Note: the PDK is modified. The flow below ran on ASAP7 with modified .lib files, in which the cells' delays, pin capacitances and power were randomly rescaled. The results are therefore not those of the original ASAP7. The other PDK files (.lef, .gds, wire RC) are unchanged.

[src/rtl/fetch_pkg.sv]
// Shared types and constants for the instruction-fetch sequencer.
package fetch_pkg;

    typedef enum logic {
        REQ   = 1'b0,
        VALID = 1'b1
    } fetch_state_t;

    localparam int PC_INCR = 4;

    localparam logic [31:0] DEFAULT_RESET_VECTOR = 32'h0000_0000;

endpackage

[src/rtl/fetch_sequencer.sv]
// Multicycle fetch controller: walks the PC through imem with req/ack,
// hands words to decode with valid/ready, and absorbs branch redirects.
module fetch_sequencer
    import fetch_pkg::*;
#(
    parameter int                ADDR_W       = 32,
    parameter logic [ADDR_W-1:0] RESET_VECTOR = ADDR_W'(DEFAULT_RESET_VECTOR)
) (
    input  logic              clk,
    input  logic              reset_n,
    output logic              imem_req,
    output logic [ADDR_W-1:0] imem_addr,
    input  logic              imem_ack,
    input  logic [31:0]       imem_rdata,
    output logic              instr_valid,
    output logic [31:0]       instr,
    output logic [ADDR_W-1:0] pc,
    output logic [ADDR_W-1:0] pc_plus4,
    input  logic              decode_ready,
    input  logic              redirect,
    input  logic [ADDR_W-1:0] redirect_target
);

    fetch_state_t      state_q, state_d;
    logic [ADDR_W-1:0] pc_q, pc_d;
    logic [31:0]       instr_q, instr_d;
    logic              squash_q, squash_d;
    logic [ADDR_W-1:0] pend_q, pend_d;
    logic [ADDR_W-1:0] target;

    // Instructions are word aligned; ignore the low two target bits.
    assign target   = redirect_target & ~ADDR_W'(3);
    assign pc_plus4 = pc_q + ADDR_W'(PC_INCR);

    always_ff @(posedge clk or negedge reset_n) begin
        if (!reset_n) begin
            state_q  <= REQ;
            pc_q     <= RESET_VECTOR;
            instr_q  <= '0;
            squash_q <= 1'b0;
            pend_q   <= '0;
        end else begin
            state_q  <= state_d;
            pc_q     <= pc_d;
            instr_q  <= instr_d;
            squash_q <= squash_d;
            pend_q   <= pend_d;
        end
    end

    always_comb begin
        state_d  = state_q;
        pc_d     = pc_q;
        instr_d  = instr_q;
        squash_d = squash_q;
        pend_d   = pend_q;
        unique case (state_q)
            REQ: begin
                if (imem_ack) begin
                    if (redirect) begin
                        pc_d     = target;
                        squash_d = 1'b0;
                    end else if (squash_q) begin
                        pc_d     = pend_q;
                        squash_d = 1'b0;
                    end else begin
                        instr_d = imem_rdata;
                        state_d = VALID;
                    end
                end else if (redirect) begin
                    // Address must hold until ack; park the target.
                    squash_d = 1'b1;
                    pend_d   = target;
                end
            end
            VALID: begin
                if (redirect) begin
                    pc_d    = target;
                    state_d = REQ;
                end else if (decode_ready) begin
                    pc_d    = pc_plus4;
                    state_d = REQ;
                end
            end
            default: state_d = REQ;
        endcase
    end

    always_comb begin
        imem_req    = reset_n && (state_q == REQ);
        instr_valid = (state_q == VALID);
        imem_addr   = pc_q;
        pc          = pc_q;
        instr       = instr_q;
    end

endmodule
[config.mk]
export PLATFORM = asap7
export DESIGN_NAME = fetch_sequencer
export DESIGN_NICKNAME = d
export VERILOG_FILES = /design/src/rtl/fetch_pkg.sv /design/src/rtl/fetch_sequencer.sv
export SDC_FILE = /design/constraint.sdc
export NUM_CORES = 1
export LEC_CHECK = 0
export BUFFER_PORTS_ARGS = -buffer_cell BUFx2_ASAP7_75t_R
export CELL_PAD_IN_SITES_DETAIL_PLACEMENT = 1
export CELL_PAD_IN_SITES_GLOBAL_PLACEMENT = 1
export CORE_MARGIN = 3
export CORE_UTILIZATION = 37
export CORNER = TC
export CTS_CLUSTER_SIZE = 20
export DETAILED_ROUTE_END_ITERATION = 10
export PLACE_DENSITY = 0.77
export SLEW_MARGIN = 40
export SYNTH_ARGS = -nofsm -noshare
export SYNTH_HDL_FRONTEND = slang
export SYNTH_SLANG_ARGS = --single-unit
export TC_NLDM_LIB_FILES = /design/modified/asap7sc7p5t_AO_RVT_TT_nldm_211120.lib /design/modified/asap7sc7p5t_INVBUF_RVT_TT_nldm_220122.lib /design/modified/asap7sc7p5t_OA_RVT_TT_nldm_211120.lib /design/modified/asap7sc7p5t_SIMPLE_RVT_TT_nldm_211120.lib /design/modified/asap7sc7p5t_SEQ_RVT_TT_nldm_220123.lib
[constraint.sdc]
# times in ps, capacitances in fF
create_clock -name clk -period 340 [get_ports clk]
set_clock_uncertainty 20 [all_clocks]
set_input_delay 34 -clock clk [delete_from_list [all_inputs] [get_ports clk]]
set_output_delay 34 -clock clk [all_outputs]
set_load 5 [all_outputs]
[asap7_excerpts/config.mk]
# Some lines of asap7/config.mk
# The design's config.mk overrides what is set with ?=.
export DONT_USE_CELLS          = *x1p*_ASAP7* *xp*_ASAP7*
export DONT_USE_CELLS          += SDF* ICG*
export MIN_ROUTING_LAYER       ?= M2
export MIN_CLK_ROUTING_LAYER   ?= M4
export MAX_ROUTING_LAYER       ?= M7
[asap7_excerpts/tech.lef]
# Some lines of asap7/lef/asap7_tech_1x_201209.lef
LAYER M2
  TYPE ROUTING ;
  DIRECTION HORIZONTAL ;
  WIDTH 0.018 ;
  PITCH 0.045 0.036 ;
END M2
LAYER M3
  TYPE ROUTING ;
  DIRECTION VERTICAL ;
  PITCH 0.036 ;
  WIDTH 0.018 ;
END M3
LAYER M4
  TYPE ROUTING ;
  DIRECTION HORIZONTAL ;
  PITCH 0.048 ;
  WIDTH 0.024 ;
END M4
LAYER M5
  TYPE ROUTING ;
  DIRECTION VERTICAL ;
  PITCH 0.048 ;
  WIDTH 0.024 ;
END M5
LAYER M6
  TYPE ROUTING ;
  DIRECTION HORIZONTAL ;
  PITCH 0.064 ;
  WIDTH 0.032 ;
END M6
LAYER M7
  TYPE ROUTING ;
  DIRECTION VERTICAL ;
  PITCH 0.064 ;
  WIDTH 0.032 ;
  TYPE ROUTING ;
  DIRECTION VERTICAL ;
END M7
# Some lines of asap7/lef/asap7sc7p5t_28_R_1x_220121a.lef
SITE asap7sc7p5t
  CLASS CORE ;
  SIZE 0.054 BY 0.270 ;
END asap7sc7p5t
[asap7_excerpts/setRC.tcl]
# Some lines of asap7/setRC.tcl
# kohm/um and fF/um, for estimates until the routed wires are extracted.
set_layer_rc -layer M2 -resistance 4.62311E-02 -capacitance 1.84542E-01
set_layer_rc -layer M3 -resistance 3.63251E-02 -capacitance 1.53955E-01
set_layer_rc -layer M4 -resistance 2.03083E-02 -capacitance 1.89434E-01
set_layer_rc -layer M5 -resistance 1.93005E-02 -capacitance 1.71593E-01
set_layer_rc -layer M6 -resistance 1.18619E-02 -capacitance 1.76146E-01
set_layer_rc -layer M7 -resistance 1.25311E-02 -capacitance 1.47030E-01
set_wire_rc -signal -resistance 3.23151E-02 -capacitance 1.73323E-01
set_wire_rc -clock -resistance 5.13971E-02 -capacitance 1.44549E-01
[asap7_excerpts/modified/cells.lib]
/* modified .lib: these are not the original PDK's values */
/* Excerpt of the modified library that the flow read. Cells: for some kinds of gate, the type with
   the most total area after synthesis of run 1. Some cells of the worst setup path after layout of
   run 1 are included. Delay tables are given for some arcs of that path, cut to the rows and
   columns near its slews and loads. Further tables are examples, with their first few index points
   only. All files have the units and conditions of the first. Everything else is left out. */
/* /design/modified/asap7sc7p5t_AO_RVT_TT_nldm_211120.lib (modified) */
library (asap7sc7p5t_AO_RVT_TT_nldm_211120) {
  delay_model : table_lookup;
  capacitive_load_unit (1,ff);
  leakage_power_unit : "1pW";
  time_unit : "1ps";
  voltage_unit : "1V";
  nom_voltage : 0.7;
  lu_table_template (delay_template_7x7_x1) {
    variable_1 : input_net_transition;
    variable_2 : total_output_net_capacitance;
  }
  power_lut_template (power_template_7x7_x1) {
    variable_1 : input_transition_time;
    variable_2 : total_output_net_capacitance;
  }
  cell (AO21x1_ASAP7_75t_R) {
    area : 0.08748;
    leakage_power () {
      value : 75.2265;
    }
    pin (Y) {
      direction : output;
      function : "(A1 * A2) + (B)";
      max_capacitance : 46.08;
      timing () {
        related_pin : "A1";
        timing_sense : positive_unate;
        timing_type : combinational;
        cell_rise (delay_template_7x7_x1) {
          index_1 ("5, 10");
          index_2 ("0.72, 1.44");
          values ( \
            "21.2039, 25.3657", \
            "22.6128, 26.7726" \
          );
        }
      }
      internal_power () {
        related_pin : "B";
        when : "(!A1 * !A2)";
        rise_power (power_template_7x7_x1) {
          index_1 ("5, 10");
          index_2 ("0.72, 1.44, 2.88");
          values ( \
            "0.100061, 0.104075, 0.107361", \
            "0.0959429, 0.0997296, 0.103136" \
          );
        }
      }
    }
    pin (A1) {
      direction : input;
      capacitance : 0.44482;
    }
    pin (A2) {
      direction : input;
      capacitance : 0.456016;
    }
    pin (B) {
      direction : input;
      capacitance : 0.45659;
    }
  }
}
/* /design/modified/asap7sc7p5t_INVBUF_RVT_TT_nldm_220122.lib (modified) */
library (asap7sc7p5t_INVBUF_RVT_TT_nldm_211120) {
  lu_table_template (delay_template_7x7_x1) {
    variable_1 : input_net_transition;
    variable_2 : total_output_net_capacitance;
  }
  power_lut_template (power_template_7x7_x1) {
    variable_1 : input_transition_time;
    variable_2 : total_output_net_capacitance;
  }
  cell (BUFx2_ASAP7_75t_R) {
    area : 0.0729;
    leakage_power () {
      value : 65.4845;
    }
    pin (Y) {
      direction : output;
      function : "A";
      max_capacitance : 92.16;
      internal_power () {
        related_pin : "A";
        rise_power (power_template_7x7_x1) {
          index_1 ("5, 10, 20");
          index_2 ("1.44, 2.88");
          values ( \
            "0.172055, 0.180283", \
            "0.168447, 0.175991", \
            "0.160935, 0.165752" \
          );
        }
      }
    }
    pin (A) {
      direction : input;
      capacitance : 0.357967;
    }
  }
  cell (BUFx6f_ASAP7_75t_R) {
    area : 0.1458;
    pin (Y) {
      direction : output;
      function : "A";
      max_capacitance : 184.32;
      timing () {
        related_pin : "A";
        timing_sense : positive_unate;
        timing_type : combinational;
        cell_rise (delay_template_7x7_x1) {
          index_1 ("10, 20");
          index_2 ("2.88, 5.76");
          values ( \
            "22.1669, 25.4291", \
            "26.6294, 29.8785" \
          );
        }
      }
    }
    pin (A) {
      direction : input;
      capacitance : 0.805923;
    }
  }
  cell (INVx1_ASAP7_75t_R) {
    area : 0.04374;
    leakage_power () {
      value : 30.6953;
    }
    pin (Y) {
      direction : output;
      function : "!A";
      max_capacitance : 46.08;
    }
    pin (A) {
      direction : input;
      capacitance : 0.582732;
    }
  }
  cell (INVx2_ASAP7_75t_R) {
    area : 0.05832;
    pin (Y) {
      direction : output;
      function : "!A";
      max_capacitance : 92.16;
      timing () {
        related_pin : "A";
        timing_sense : negative_unate;
        timing_type : combinational;
        cell_rise (delay_template_7x7_x1) {
          index_1 ("20, 40");
          index_2 ("1.44, 2.88");
          values ( \
            "11.7349, 15.7084", \
            "15.761, 21.2885" \
          );
        }
      }
    }
    pin (A) {
      direction : input;
      capacitance : 1.12124;
    }
  }
}
/* /design/modified/asap7sc7p5t_OA_RVT_TT_nldm_211120.lib (modified) */
library (asap7sc7p5t_OA_RVT_TT_nldm_211120) {
  lu_table_template (delay_template_7x7_x1) {
    variable_1 : input_net_transition;
    variable_2 : total_output_net_capacitance;
  }
  cell (OA21x2_ASAP7_75t_R) {
    area : 0.10206;
    leakage_power () {
      value : 133.367;
    }
    pin (Y) {
      direction : output;
      function : "(A1 * B) + (A2 * B)";
      max_capacitance : 92.16;
      timing () {
        related_pin : "A2";
        timing_sense : positive_unate;
        timing_type : combinational;
        cell_rise (delay_template_7x7_x1) {
          index_1 ("10, 20, 40");
          index_2 ("1.44, 2.88, 5.76");
          values ( \
            "28.1074, 32.8099, 40.9507", \
            "32.1043, 36.8498, 44.9827", \
            "38.9861, 43.7966, 51.9899" \
          );
        }
      }
    }
    pin (A1) {
      direction : input;
      capacitance : 0.52695;
    }
    pin (A2) {
      direction : input;
      capacitance : 0.555646;
    }
    pin (B) {
      direction : input;
      capacitance : 0.544021;
    }
  }
}
/* /design/modified/asap7sc7p5t_SIMPLE_RVT_TT_nldm_211120.lib (modified) */
library (asap7sc7p5t_SIMPLE_RVT_TT_nldm_211120) {
  lu_table_template (delay_template_7x7_x1) {
    variable_1 : input_net_transition;
    variable_2 : total_output_net_capacitance;
  }
  cell (AND2x2_ASAP7_75t_R) {
    area : 0.08748;
    leakage_power () {
      value : 76.3909;
    }
    pin (Y) {
      direction : output;
      function : "(A * B)";
      max_capacitance : 92.16;
      timing () {
        related_pin : "A";
        timing_sense : positive_unate;
        timing_type : combinational;
        cell_rise (delay_template_7x7_x1) {
          index_1 ("5, 10");
          index_2 ("1.44, 2.88");
          values ( \
            "29.04, 34.3949", \
            "30.8502, 36.189" \
          );
        }
      }
    }
    pin (A) {
      direction : input;
      capacitance : 0.41566;
    }
    pin (B) {
      direction : input;
      capacitance : 0.452637;
    }
  }
  cell (NAND2x1_ASAP7_75t_R) {
    area : 0.08748;
    leakage_power () {
      value : 65.6896;
    }
    pin (Y) {
      direction : output;
      function : "(!A) + (!B)";
      max_capacitance : 46.08;
      timing () {
        related_pin : "A";
        timing_sense : negative_unate;
        timing_type : combinational;
        cell_rise (delay_template_7x7_x1) {
          index_1 ("5, 10");
          index_2 ("0.72, 1.44, 2.88");
          values ( \
            "9.85825, 12.6742, 18.1667", \
            "11.4879, 14.3963, 19.8704" \
          );
        }
      }
    }
    pin (A) {
      direction : input;
      capacitance : 0.910968;
    }
    pin (B) {
      direction : input;
      capacitance : 0.911105;
    }
  }
  cell (NOR2x1_ASAP7_75t_R) {
    area : 0.08748;
    leakage_power () {
      value : 54.9821;
    }
    pin (Y) {
      direction : output;
      function : "(!A * !B)";
      max_capacitance : 46.08;
      timing () {
        related_pin : "A";
        timing_sense : negative_unate;
        timing_type : combinational;
        cell_rise (delay_template_7x7_x1) {
          index_1 ("5, 10");
          index_2 ("0.72, 1.44");
          values ( \
            "8.54645, 11.13", \
            "9.93105, 12.535" \
          );
        }
      }
    }
    pin (A) {
      direction : input;
      capacitance : 0.761034;
    }
    pin (B) {
      direction : input;
      capacitance : 0.773057;
    }
  }
  cell (OR3x1_ASAP7_75t_R) {
    area : 0.08748;
    leakage_power () {
      value : 67.1748;
    }
    pin (Y) {
      direction : output;
      function : "(A) + (B) + (C)";
      max_capacitance : 46.08;
    }
    pin (A) {
      direction : input;
      capacitance : 0.467292;
    }
    pin (B) {
      direction : input;
      capacitance : 0.436919;
    }
    pin (C) {
      direction : input;
      capacitance : 0.437145;
    }
  }
  cell (OR5x2_ASAP7_75t_R) {
    area : 0.13122;
    pin (Y) {
      direction : output;
      function : "(A) + (B) + (C) + (D) + (E)";
      max_capacitance : 92.16;
      timing () {
        related_pin : "E";
        timing_sense : positive_unate;
        timing_type : combinational;
        cell_fall (delay_template_7x7_x1) {
          index_1 ("20, 40");
          index_2 ("2.88, 5.76");
          values ( \
            "60.7485, 68.4529", \
            "63.7722, 71.4903" \
          );
        }
      }
    }
    pin (A) {
      direction : input;
      capacitance : 0.408513;
    }
    pin (B) {
      direction : input;
      capacitance : 0.370888;
    }
    pin (C) {
      direction : input;
      capacitance : 0.369431;
    }
    pin (D) {
      direction : input;
      capacitance : 0.37063;
    }
    pin (E) {
      direction : input;
      capacitance : 0.399892;
    }
  }
  cell (TIEHIx1_ASAP7_75t_R) {
    area : 0.04374;
    leakage_power () {
      value : 0.341965;
    }
    pin (H) {
      direction : output;
      function : "1";
    }
  }
  cell (XNOR2x2_ASAP7_75t_R) {
    area : 0.16038;
    leakage_power () {
      value : 193.96;
    }
    pin (Y) {
      direction : output;
      function : "(A * B) + (!A * !B)";
      max_capacitance : 92.16;
      timing () {
        related_pin : "A";
        timing_sense : positive_unate;
        timing_type : combinational;
        when : "B";
        cell_rise (delay_template_7x7_x1) {
          index_1 ("5, 10, 20");
          index_2 ("1.44, 2.88, 5.76");
          values ( \
            "22.1207, 25.8538, 32.2649", \
            "23.287, 27.0197, 33.432", \
            "25.5579, 29.2783, 35.6667" \
          );
        }
      }
    }
    pin (A) {
      direction : input;
      capacitance : 0.680859;
    }
    pin (B) {
      direction : input;
      capacitance : 0.658244;
    }
  }
}
/* /design/modified/asap7sc7p5t_SEQ_RVT_TT_nldm_220123.lib (modified) */
library (asap7sc7p5t_SEQ_RVT_TT_nldm_220123) {
  lu_table_template (delay_template_7x7) {
    variable_1 : input_net_transition;
    variable_2 : total_output_net_capacitance;
  }
  power_lut_template (passive_power_template_7x1) {
    variable_1 : input_transition_time;
  }
  cell (DFFASRHQNx1_ASAP7_75t_R) {
    area : 0.37908;
    leakage_power () {
      value : 150.049;
    }
    pin (QN) {
      direction : output;
      function : "IQN";
      max_capacitance : 46.08;
      timing () {
        related_pin : "CLK";
        timing_sense : non_unate;
        timing_type : rising_edge;
        cell_fall (delay_template_7x7) {
          index_1 ("20, 40");
          index_2 ("0.72, 1.44, 2.88");
          values ( \
            "53.9421, 59.4239, 67.9678", \
            "59.2606, 64.749, 73.2955" \
          );
        }
      }
    }
    pin (CLK) {
      direction : input;
      capacitance : 0.388835;
      internal_power () {
        when : "(!D * !RESETN * !SETN * !QN)";
        rise_power (passive_power_template_7x1) {
          index_1 ("5, 10, 20");
          values ( \
            "0.253663, 0.250903, 0.246267" \
          );
        }
      }
    }
    pin (D) {
      direction : input;
      capacitance : 0.47181;
    }
    pin (RESETN) {
      direction : input;
      capacitance : 0.621424;
    }
    pin (SETN) {
      direction : input;
      capacitance : 0.906738;
    }
    ff (IQN,IQNN) {
      clear : "!SETN";
      clocked_on : "CLK";
      next_state : "!D";
      preset : "!RESETN";
    }
  }
}
The following results are with the modified .lib, not the original.
== The excerpt's cells in the synthesized netlist of run 1 ==
Cells by type
  DFFASRHQNx1: count 94, area 35.634 µm²
  AO21x1: count 72, area 6.299 µm²
  BUFx2: count 86, area 6.269 µm²
  NOR2x1: count 70, area 6.124 µm²
  INVx1: count 84, area 3.674 µm²
  OR3x1: count 33, area 2.887 µm²
  XNOR2x2: count 14, area 2.245 µm²
  NAND2x1: count 23, area 2.012 µm²
  AND2x2: count 19, area 1.662 µm²
  OA21x2: count 12, area 1.225 µm²
  BUFx6f: count 1, area 0.146 µm²
  TIEHIx1: count 1, area 0.044 µm²
  other types (19): count 127, area 14.988 µm²
  total: count 636, area 83.208 µm²

== Slew, load and delay along the final worst setup path of run 1 ==
Loads are pin plus wire capacitance. Wire resistance can move a delay away from a plain table lookup.
Start of the path
  path kind: register -> output
  launch clock arrival: 88.9 ps
Arc by arc
  DFFASRHQNx1: arc CLK -> QN, edges rise -> fall, wire delay to the input 0.0 ps, slew at the input 38.5 ps, fanout 2, load capacitance 1.53 fF, arc delay 64.8 ps
  OR5x2: arc E -> Y, edges fall -> fall, wire delay to the input 0.1 ps, slew at the input 26.7 ps, fanout 5, load capacitance 4.24 fF, arc delay 65.2 ps
  OR4x1: arc D -> Y, edges fall -> fall, wire delay to the input 0.7 ps, slew at the input 30.2 ps, fanout 3, load capacitance 2.75 fF, arc delay 48.4 ps
  OR5x1: arc A -> Y, edges fall -> fall, wire delay to the input 0.6 ps, slew at the input 27.6 ps, fanout 3, load capacitance 2.77 fF, arc delay 50.2 ps
  INVx2: arc A -> Y, edges fall -> rise, wire delay to the input 0.2 ps, slew at the input 29.8 ps, fanout 2, load capacitance 1.56 fF, arc delay 14.1 ps
  OA21x2: arc A2 -> Y, edges rise -> rise, wire delay to the input 0.1 ps, slew at the input 15.6 ps, fanout 1, load capacitance 0.90 fF, arc delay 28.6 ps
  BUFx6f: arc A -> Y, edges rise -> rise, wire delay to the input 0.0 ps, slew at the input 12.8 ps, fanout 1, load capacitance 5.50 fF, arc delay 25.9 ps
At the end point
  arrival: 388.9 ps
  data required time: 286.0 ps
  slack: -102.9 ps

The following results are with the modified .lib, not the original.
==> results.yml, run 1 <==
clock_network:
  clockBufferDepth: 2
  cts_sinks: 94
  cts_buffers: 9
  clock_latency_ps: 91
  root_buffer: "BUFx4"
  tritoncts: "built"
  clk_pin_slew_ps: 40
  h-tree-depth: 3
synthesis:
  avgSynthCellArea_sq_um: 0.1308
  synth_compound_area_share_pct: 20.43
  ys.flop_type: "DFFASRHQNx1"
  synth_fa_ha_area_share_pct: 0
  async_flop_share_pct: 100.0
  ys_ff_latch: 94
  ys_warn_count: 1
  ys_seq_area_share_pct: 42.82
  synth_comb_area_leader: "simple AND/OR/NAND/NOR gates"
  synth_top_area_share_pct: 42.82
  synth.distinct_cells: 31
  synthTopCellsByArea: "DFFASRHQNx1 43%, AO21x1 7.6%, BUFx2 7.5%"
  yosysMostFrequentCell: "DFFASRHQNx1"
  synth_area_sq_um: 83.21
  syn_inst: 636
  synth-xor-area-share_pct: 2.891
  synth-simple-area-share_pct: 21.27
  synthTopCellsByCount: "94 x DFFASRHQNx1, 86 x BUFx2, 84 x INVx1"
  yosysTopAreaCell: "DFFASRHQNx1"
floorplan:
  die_w_microns: 21.00
  io_pins: 199
  design.die.area_sq_um: 440.8
  placementRows: 54
  start_util_pct: 38.15
  fp.dieH_microns: 21.00
  coreArea_sq_um: 218.1
finish:
  final_area_sq_um: 128.8
  diodes: 0
  drive_above_1_share_pct: 49.28
  fin_nets: 1182
  area_growth_pct: 54.76
status:
  violations: "setup timing"
  status: "finished, violations left"
power:
  leakage_nw: 55.37
  pwr_density_cell_nw_per_um2: 12020
  ir_drop_uv: 3058
  power.total_mw: 1.548
global_route:
  grt_max_degree: 95
  grt_pass1_vias: 7781
  grt_pass1_wl_microns: 4435
  grtUsageTotal_pct: 8.107
  grt.overflow.total: 0
detailed_routing:
  viasPerCell: 6.407
  antenna_left: 0
  drt-pass1-iter-count: 4
  via_count: 7855
  drc_errors: 0
  drtIter0Drc: 176
  wire_per_inst_microns: 2.510
  drt_wl_total_microns: 3077
timing:
  max_freq_ghz: 2.258
  setup_ws_ps: -102.9
  slew_headroom_pct: 75.14
  fin_crit_sh_pct: 130.3
  setup_viol: 32
  hold_viol_final: 0
  fin_crit_ps: 442.9
  rsz0062_at_grt: "yes"
  slew_viol_final: 0
  finalSetupTns_ps: -2112
  worst_pin_slew_ps: 79.54
worst_setup_path:
  endpoint_kind: "output port"
  path_cells: "OR5x2 -> OR4x1 -> OR5x1 -> INVx2 -> OA21x2 -> BUFx6f"
  critPathMaxFanout: 5
  critPathMaxStageDelay_ps: 65
  critical_path_class: "flip-flop to output port"
  required_ps: 286
  cpMaxStageDelayCell: "OR5x2"
  cp.arrival_ps: 389
  critPathLaunchType: "flip-flop"
placement:
  io_buffers: 190
  place_area_sq_um: 105.6
  dp_hpwl_microns: 2105
  place_congestion: 0.5495
  dpl_worst_slack_ps: -33.59
worst_hold_path:
  worstHoldPathType: "input port to flip-flop"
run:
  drv_cap: 0
layout by cell type, fill, tap and decap left out, types with 16 or more instances in the layout:
cell and n:
AO21x1 72, AO221x1 16, AOI21x1 20, BUFx2 353
BUFx6f 96, DFFASRHQNx1 94, INVx1 82, NAND2x1 23
NOR2x1 68, OR3x1 32, OR4x1 18, TIEHIx1 94
worst max-delay path, delay by kind of cell (launching register included):
family,cells,cell delay [ps]
and+or+nand+nor,3,164
AOI/OAI and AO/OA,1,29
buffers and inverters,2,40
DFF,1,65
final cells by class:
cell class	instances	area [sq um]
fill	1681	89.32
timing repair buffer	458	41.83
multi-input combinational	366	38.02
sequential	94	35.63
tie	100	4.374
inverter	84	3.703
tap	108	3.149
clock inverter	7	1.137
clock buffer	9	0.9185
per-stage QoR:
step,cells,hold slack (ps),util (%)
3_5_place_dp,992,48.07,48.41
4_1_cts,1213,0.05951,57.88
6_report,1226,5.433,59.05
3_3_place_gp,992,48.16,48.41
2_1_floorplan,734,-5.893,-
5_1_grt,1226,0.2137,59.05
timing repair:
action	CTS	global route
resized for setup	90	12
hold buffers	190	4
setup buffers	15	8
hold endpoints to repair	188	20
pin swaps	33	23
endpoints found under the setup margin	37	48
registers in the layout, indices dropped and copies added, names as in the netlist:
register / flops
squash_q: 1
instr_valid: 1
imem_addr: 30
instr: 32
pend_q: 30
power by group:
group	leakage, nW	switching (mW)	internal [mW]	total [mW]
Sequential	8.40	0.0647	0.365	0.430
Combinational	45.9	0.481	0.453	0.934
Clock	1.04	0.120	0.0640	0.184
worst paths after layout:
path | startpoint | to | slack [ps] | depth (start not counted)
worst max-delay path | imem_addr[2]$_DFFE_PN0P_ | pc_plus4[21] | -103 | 6
worst min-delay path | redirect_target[21] | imem_addr[21]$_DFFE_PN0P_ | 5 | 4
worst max register to register | imem_addr[2]$_DFFE_PN0P_ | imem_addr[25]$_DFFE_PN0P_ | -12 | 7
worst min register to register | imem_addr[30]$_DFFE_PN0P_ | imem_addr[30]$_DFFE_PN0P_ | 48 | 1
max in group asynchronous | reset_n | instr[22]$_DFFE_PN0P_ | 204 | 6
min in group asynchronous | reset_n | instr[1]$_DFFE_PN0P_ | 8 | 5
metal layers:
layer | up-vias | routed length [microns] | track usage, %
M1 | 2904 | - | -
M2 | 4297 | 961 | 14.43
M3 | 495 | 1573 | 17.76
M4 | 159 | 328 | 3.735
M5 | 0 | 213 | 3.430
M6 | 0 | 0 | 0
M7 | - | 0 | 0
cells by family after synthesis:
family / Yosys count
XOR/XNOR: 15
buffers and inverters: 174
other: 2
flip-flops: 94
AO/OA/AOI/OAI: 155
AND/OR/NAND/NOR: 196
Power figures use the tool's default switching activity.
==> inputs of run 2 (changes only) <==
BUFFER_PORTS_ARGS = unset   (was -buffer_cell BUFx2_ASAP7_75t_R)
CORE_UTILIZATION = 35   (was 37)
DONT_BUFFER_PORTS = 1   (was unset)
GPL_ROUTABILITY_DRIVEN = 0   (was unset)
PLACE_DENSITY = 0.63   (was 0.77)
The following results are with the modified .lib, not the original.
==> run 2 against run 1 <==
The flow still finishes with violations (setup timing). Sequential share of layout area up 2.3 points. Count of clock-buffer cells in the layout unchanged. Total power shrank 9.0%. Worst hold slack worse by 1.9 ps. Fmax increased by 1.4%. Utilization fell by 8.0 points. Combinational power is 14% lower. Design area shrank 7.8%. Flip-flop and latch count unchanged. Critical endpoint is now pc_plus4[19].
==> results.yml, run 2 (synthesis gave the netlist of run 1 again) <==
timing:
  fin_crit_ps: 437.0
  setup_ws_ps: -96.97
  finalSetupTns_ps: -2046
  hold_viol_final: 0
  slew_viol_final: 0
  fin_crit_sh_pct: 128.5
  max_freq_ghz: 2.289
  slew_headroom_pct: 42.38
  setup_viol: 35
  worst_pin_slew_ps: 184.4
  rsz0062_at_grt: "yes"
finish:
  final_cell_mix: "258 x BUFx2, 94 x DFFASRHQNx1, 94 x TIEHIx1, 84 x BUFx6f, 82 x INVx1"
  drive_above_1_share_pct: 43.85
  fin_nets: 1072
  area_growth_pct: 42.75
  n_fill_cell: 1650
  diodes: 0
  final_area_sq_um: 118.8
  largest_reg_flops: 32
  layoutNonFillerInstCount: 1120
  final_common_cell: "BUFx2"
power:
  power.internal_mw: 0.7817
  leakage_nw: 49.96
  swShare_pct: 44.48
  ir_drop_uv: 3466
  pwr-share-clk_pct: 12.5
  sequentialPowerShare_pct: 30.6
  pwr-share-comb_pct: 56.9
  pwr_density_cell_nw_per_um2: 11850
  netSwitchingPower_mw: 0.6262
detailed_routing:
  drtIter0Drc: 177
  drt-pass1-iter-count: 3
  wire_per_inst_microns: 2.552
  viasPerCell: 6.549
  via_count: 7335
  drt_wl_total_microns: 2858
  antenna_left: 0
  drc_errors: 0
floorplan:
  placementRows: 56
  die_w_microns: 21.42
  fp.dieH_microns: 21.42
  design.die.area_sq_um: 458.7
  io_pins: 199
  coreArea_sq_um: 232.7
  start_util_pct: 35.76
clock_network:
  clock_latency_ps: 89
  tritoncts: "built"
  root_buffer: "BUFx4"
  clockBufferDepth: 2
  cts_sinks: 94
  cts_buffers: 9
  h-tree-depth: 3
  clk_pin_slew_ps: 40
placement:
  place_area_sq_um: 94.89
  dp.cells: 827
  io_buffers: 0
  dp_hpwl_microns: 1939
worst_setup_path:
  endpoint_kind: "output port"
  critPathMaxFanout: 5
  critPathLaunchType: "flip-flop"
  crit_buf_inv: 1
  cpMaxStageDelayCell: "OR5x2"
  required_ps: 286
  cp.arrival_ps: 383
  critical_path.top_delay_family: "simple AND/OR/NAND/NOR gates"
  path_cells: "OR5x2 -> BUFx6f -> OR4x1 -> OR2x2 -> NAND2x1 -> AND2x4"
  critPathMaxStageDelay_ps: 65
  critical_path_class: "flip-flop to output port"
global_route:
  grt_pass1_wl_microns: 3986
  gr-usage-m3_pct: 13.87
  grt_pass1_vias: 6741
  grt_max_degree: 95
  grtUsageTotal_pct: 6.898
  grt_most_used_layer: "M3"
  use_m2_pct: 13.76
  grt.overflow.total: 0
  m4_usage_pct: 3.368
run:
  drv_cap: 0
worst_hold_path:
  worstHoldPathType: "input port to flip-flop"
status:
  violations: "setup timing"
  status: "finished, violations left"
[run 2: repair_timing]
item,CTS,global route
cloned,0,0
setup endpoints to repair,41,42
hold buffers,173,88
hold endpoints to repair,188,36
pin swaps,32,18
setup buffers,13,6
[run 2: metrics by stage]
step | total power, mW | worst slack [ps] | hold WS (ps) | utilization [%]
global route | 1.464 | -114.7 | 0.5406 | 51.05
finish | 1.408 | -96.97 | 3.485 | 51.05
floorplan | 0.9755 | -50.04 | -5.893 | -
global placement | 1.119 | -14.59 | -1.403 | 40.78
detailed placement | 1.125 | -18.01 | -0.5232 | 40.78
CTS | 1.383 | -101.7 | -53.96 | 47.95
[run 2: final timing paths]
| path | from | endpoint | slack, ps | cells after the start |
|---|---|---|---|---|
| min in group asynchronous | reset_n | imem_addr[20]$_DFFE_PN0P_ | 16 | 4 |
| max in group asynchronous | reset_n | instr[26]$_DFFE_PN0P_ | 223 | 4 |
| max reg2reg | imem_addr[2]$_DFFE_PN0P_ | imem_addr[17]$_DFFE_PN0P_ | -27 | 7 |
| max | imem_addr[2]$_DFFE_PN0P_ | pc_plus4[19] | -97 | 6 |
| min reg2reg | imem_addr[30]$_DFFE_PN0P_ | imem_addr[30]$_DFFE_PN0P_ | 47 | 1 |
| min | redirect_target[17] | imem_addr[17]$_DFFE_PN0P_ | 3 | 5 |
[run 2: final cells by class]
class                   count  area, sq um  share of cell area (%)
clock buffers               9       0.9185                  0.7733
clock inverters             7       0.6707                  0.5646
inverters                  84        3.703                   3.118
multi-input cells         366        38.00                   31.99
flip-flops and latches     94        35.63                   30.00
well taps                 112        3.266                   2.749
tie cells                 100        4.374                   3.682
repair buffers            348        32.22                   27.13
[run 2: tightest hold or removal path: stages]
cell and delay, ps:
BUFx2 20, BUFx2 26, INVx1 9, OA211x2 32, OAI22x1 11
[run 2: per-layer routing]
layer	up-vias	wire length, microns
M7	-	0
M5	0	184
M6	0	0
M1	2684	-
M4	159	326
M2	4038	980
M3	454	1367
[run 2: power groups by stage]
stage	combinational, mW	clock [mW]	sequential (mW)
after detailed placement	0.686	0	0.439
after global placement	0.682	0	0.437
after floorplan	0.550	0	0.426
after CTS	0.772	0.181	0.430
final	0.801	0.176	0.431
after global routing	0.839	0.189	0.436
==> inputs of run 3 (changes only) <==
GPL_TIMING_DRIVEN = 0   (was unset)
The following results are with the modified .lib, not the original.
==> run 3 against run 2 <==
Utilization decreased by 0.36 points. The flow still finishes with violations (setup timing). Largest cell class unchanged. First-iteration DRC count decreased by 20%. Count of clock-buffer cells in the layout increased by 4. Total power decreased by 1.9%.
==> results.yml, run 3 (synthesis gave the netlist of run 1 again) <==
detailed_routing:
  drt_wl_total_microns: 3260
  drc_errors: 0
  antenna_left: 0
  drtIter0Drc: 141
  via_count: 7696
  wl_m2_microns: 1116
  viasPerCell: 6.787
  wire_per_inst_microns: 2.875
  routed-wl-m4_microns: 404
  drt-pass1-iter-count: 4
  wl_m3_microns: 1534
status:
  status: "finished, violations left"
  violations: "setup timing"
placement:
  dpl_worst_slack_ps: -90.53
  dp_hpwl_microns: 2218
  place_area_sq_um: 91.50
  io_buffers: 0
finish:
  final_util_pct: 50.69
  final_common_cell: "BUFx2"
  n_fill_cell: 1660
  drive_above_1_share_pct: 45.79
  final_cell_mix: "310 x BUFx2, 94 x DFFASRHQNx1, 94 x TIEHIx1, 72 x AO21x1, 68 x INVx1"
  area_growth_pct: 41.76
  diodes: 0
  fin_nets: 1086
  final_area_sq_um: 118.0
  largest_reg_flops: 32
worst_setup_path:
  critPathMaxFanout: 5
  critPathMaxStageDelay_ps: 87
  cp.arrival_ps: 447
  cpMaxStageDelayCell: "DFFASRHQNx1"
  path_cells: "BUFx6f -> OR5x1 -> BUFx6f -> OR3x1 -> OR5x1 -> AND2x4"
  endpoint_kind: "output port"
  crit_buf_inv: 2
  critPathLaunchType: "flip-flop"
  critical_path.top_delay_family: "simple AND/OR/NAND/NOR gates"
  critical_path_class: "flip-flop to output port"
  required_ps: 286
global_route:
  grt_pass1_vias: 7107
  grt_pass1_wl_microns: 4446
  grt.overflow.total: 0
  grtUsageTotal_pct: 7.916
  grt_max_degree: 95
floorplan:
  placementRows: 56
  design.die.area_sq_um: 458.7
  start_util_pct: 35.76
  coreArea_sq_um: 232.7
  die_w_microns: 21.42
  io_pins: 199
  fp.dieH_microns: 21.42
timing:
  fin_crit_ps: 500.9
  rsz0062_at_grt: "yes"
  setup_ws_ps: -160.9
  fin_crit_sh_pct: 147.3
  max_freq_ghz: 1.996
  setup_viol: 58
  slew_headroom_pct: 63.29
  slew_viol_final: 0
  hold_viol_final: 0
  worst_pin_slew_ps: 117.5
  finalSetupTns_ps: -4998
clock_network:
  clock_latency_ps: 89
  tritoncts: "built"
  cts_buffers: 9
  h-tree-depth: 3
  clk_pin_slew_ps: 39
  cts_sinks: 94
  root_buffer: "BUFx4"
  clockBufferDepth: 2
power:
  leakage_nw: 48.72
  ir_drop_uv: 2854
  pwr_density_cell_nw_per_um2: 11710
  power.total_mw: 1.381
worst_hold_path:
  worstHoldPathType: "input port to flip-flop"
run:
  drv_cap: 0
[run 3: cell count changes in the layout (fill, tap and decap cells not counted), moves of 5 or more]
cell | previous run | this run
BUFx16f | 0 | 5
BUFx2 | 258 | 310
BUFx3 | 1 | 13
BUFx6f | 84 | 29
INVx1 | 82 | 68
INVx2 | 2 | 13
[run 3: cell type report]
type	instances	area [sq um]	share of cell area, %
well taps	112	3.266	2.769
repair buffers	280	22.91	19.42
inverters	84	3.995	3.387
multi-input cells	366	38.02	32.24
clock buffers	13	2.202	1.867
plain buffers	82	7.261	6.156
tie cells	100	4.374	3.708
clock inverters	3	0.2916	0.2472
flip-flops and latches	94	35.63	30.21
[run 3: repair_timing]
item | 4_1_cts | 5_1_grt
hold buffers | 177 | 75
setup buffers | 23 | 4
endpoints found under the hold margin | 188 | 100
cloned | 1 | 0
setup endpoints to repair | 75 | 80
pin swaps | 27 | 18
[run 3: per-stage QoR]
step / hold slack [ps] / instances
6_report: 4.164 / 1134
5_1_grt: -0.1337 / 1134
4_1_cts: -49.52 / 1057
3_5_place_dp: -0.4968 / 846
3_3_place_gp: -0.3902 / 846
2_1_floorplan: -5.893 / 734
[run 3: where the power goes]
group          internal, mW  switching [mW]
combinational         0.260           0.447
sequential            0.366          0.0661
clock                 0.132           0.110
total                 0.757           0.623
[run 3: tightest hold or removal path, delay by kind of cell]
kind	cells	cell delay [ps]
buffers and inverters	3	69
AOI/OAI and AO/OA	1	27
[run 3: final timing paths]
check	from	to	slack [ps]	cells past startpoint
max	imem_addr[2]$_DFFE_PN0P_	pc_plus4[28]	-161	6
min	redirect_target[21]	pend_q[21]$_DFFE_PN0P_	4	4
max reg2reg	imem_addr[2]$_DFFE_PN0P_	imem_addr[17]$_DFFE_PN0P_	-108	9
min reg2reg	imem_addr[8]$_DFFE_PN0P_	imem_addr[8]$_DFFE_PN0P_	43	1
max in group asynchronous	reset_n	instr[28]$_DFFE_PN0P_	186	5
min in group asynchronous	reset_n	pend_q[20]$_DFFE_PN0P_	7	4
[run 3: routing by layer]
| metal | vias to the layer above | global-route usage, % | part of all wire, % |
|---|---|---|---|
| M4 | 143 | 4.238 | 12 |
| M7 | - | 0 | 0 |
| M1 | 2711 | - | - |
| M6 | 0 | 0 | 0 |
| M2 | 4302 | 15.56 | 34 |
| M3 | 540 | 15.67 | 47 |
| M5 | 0 | 3.298 | 6.3 |
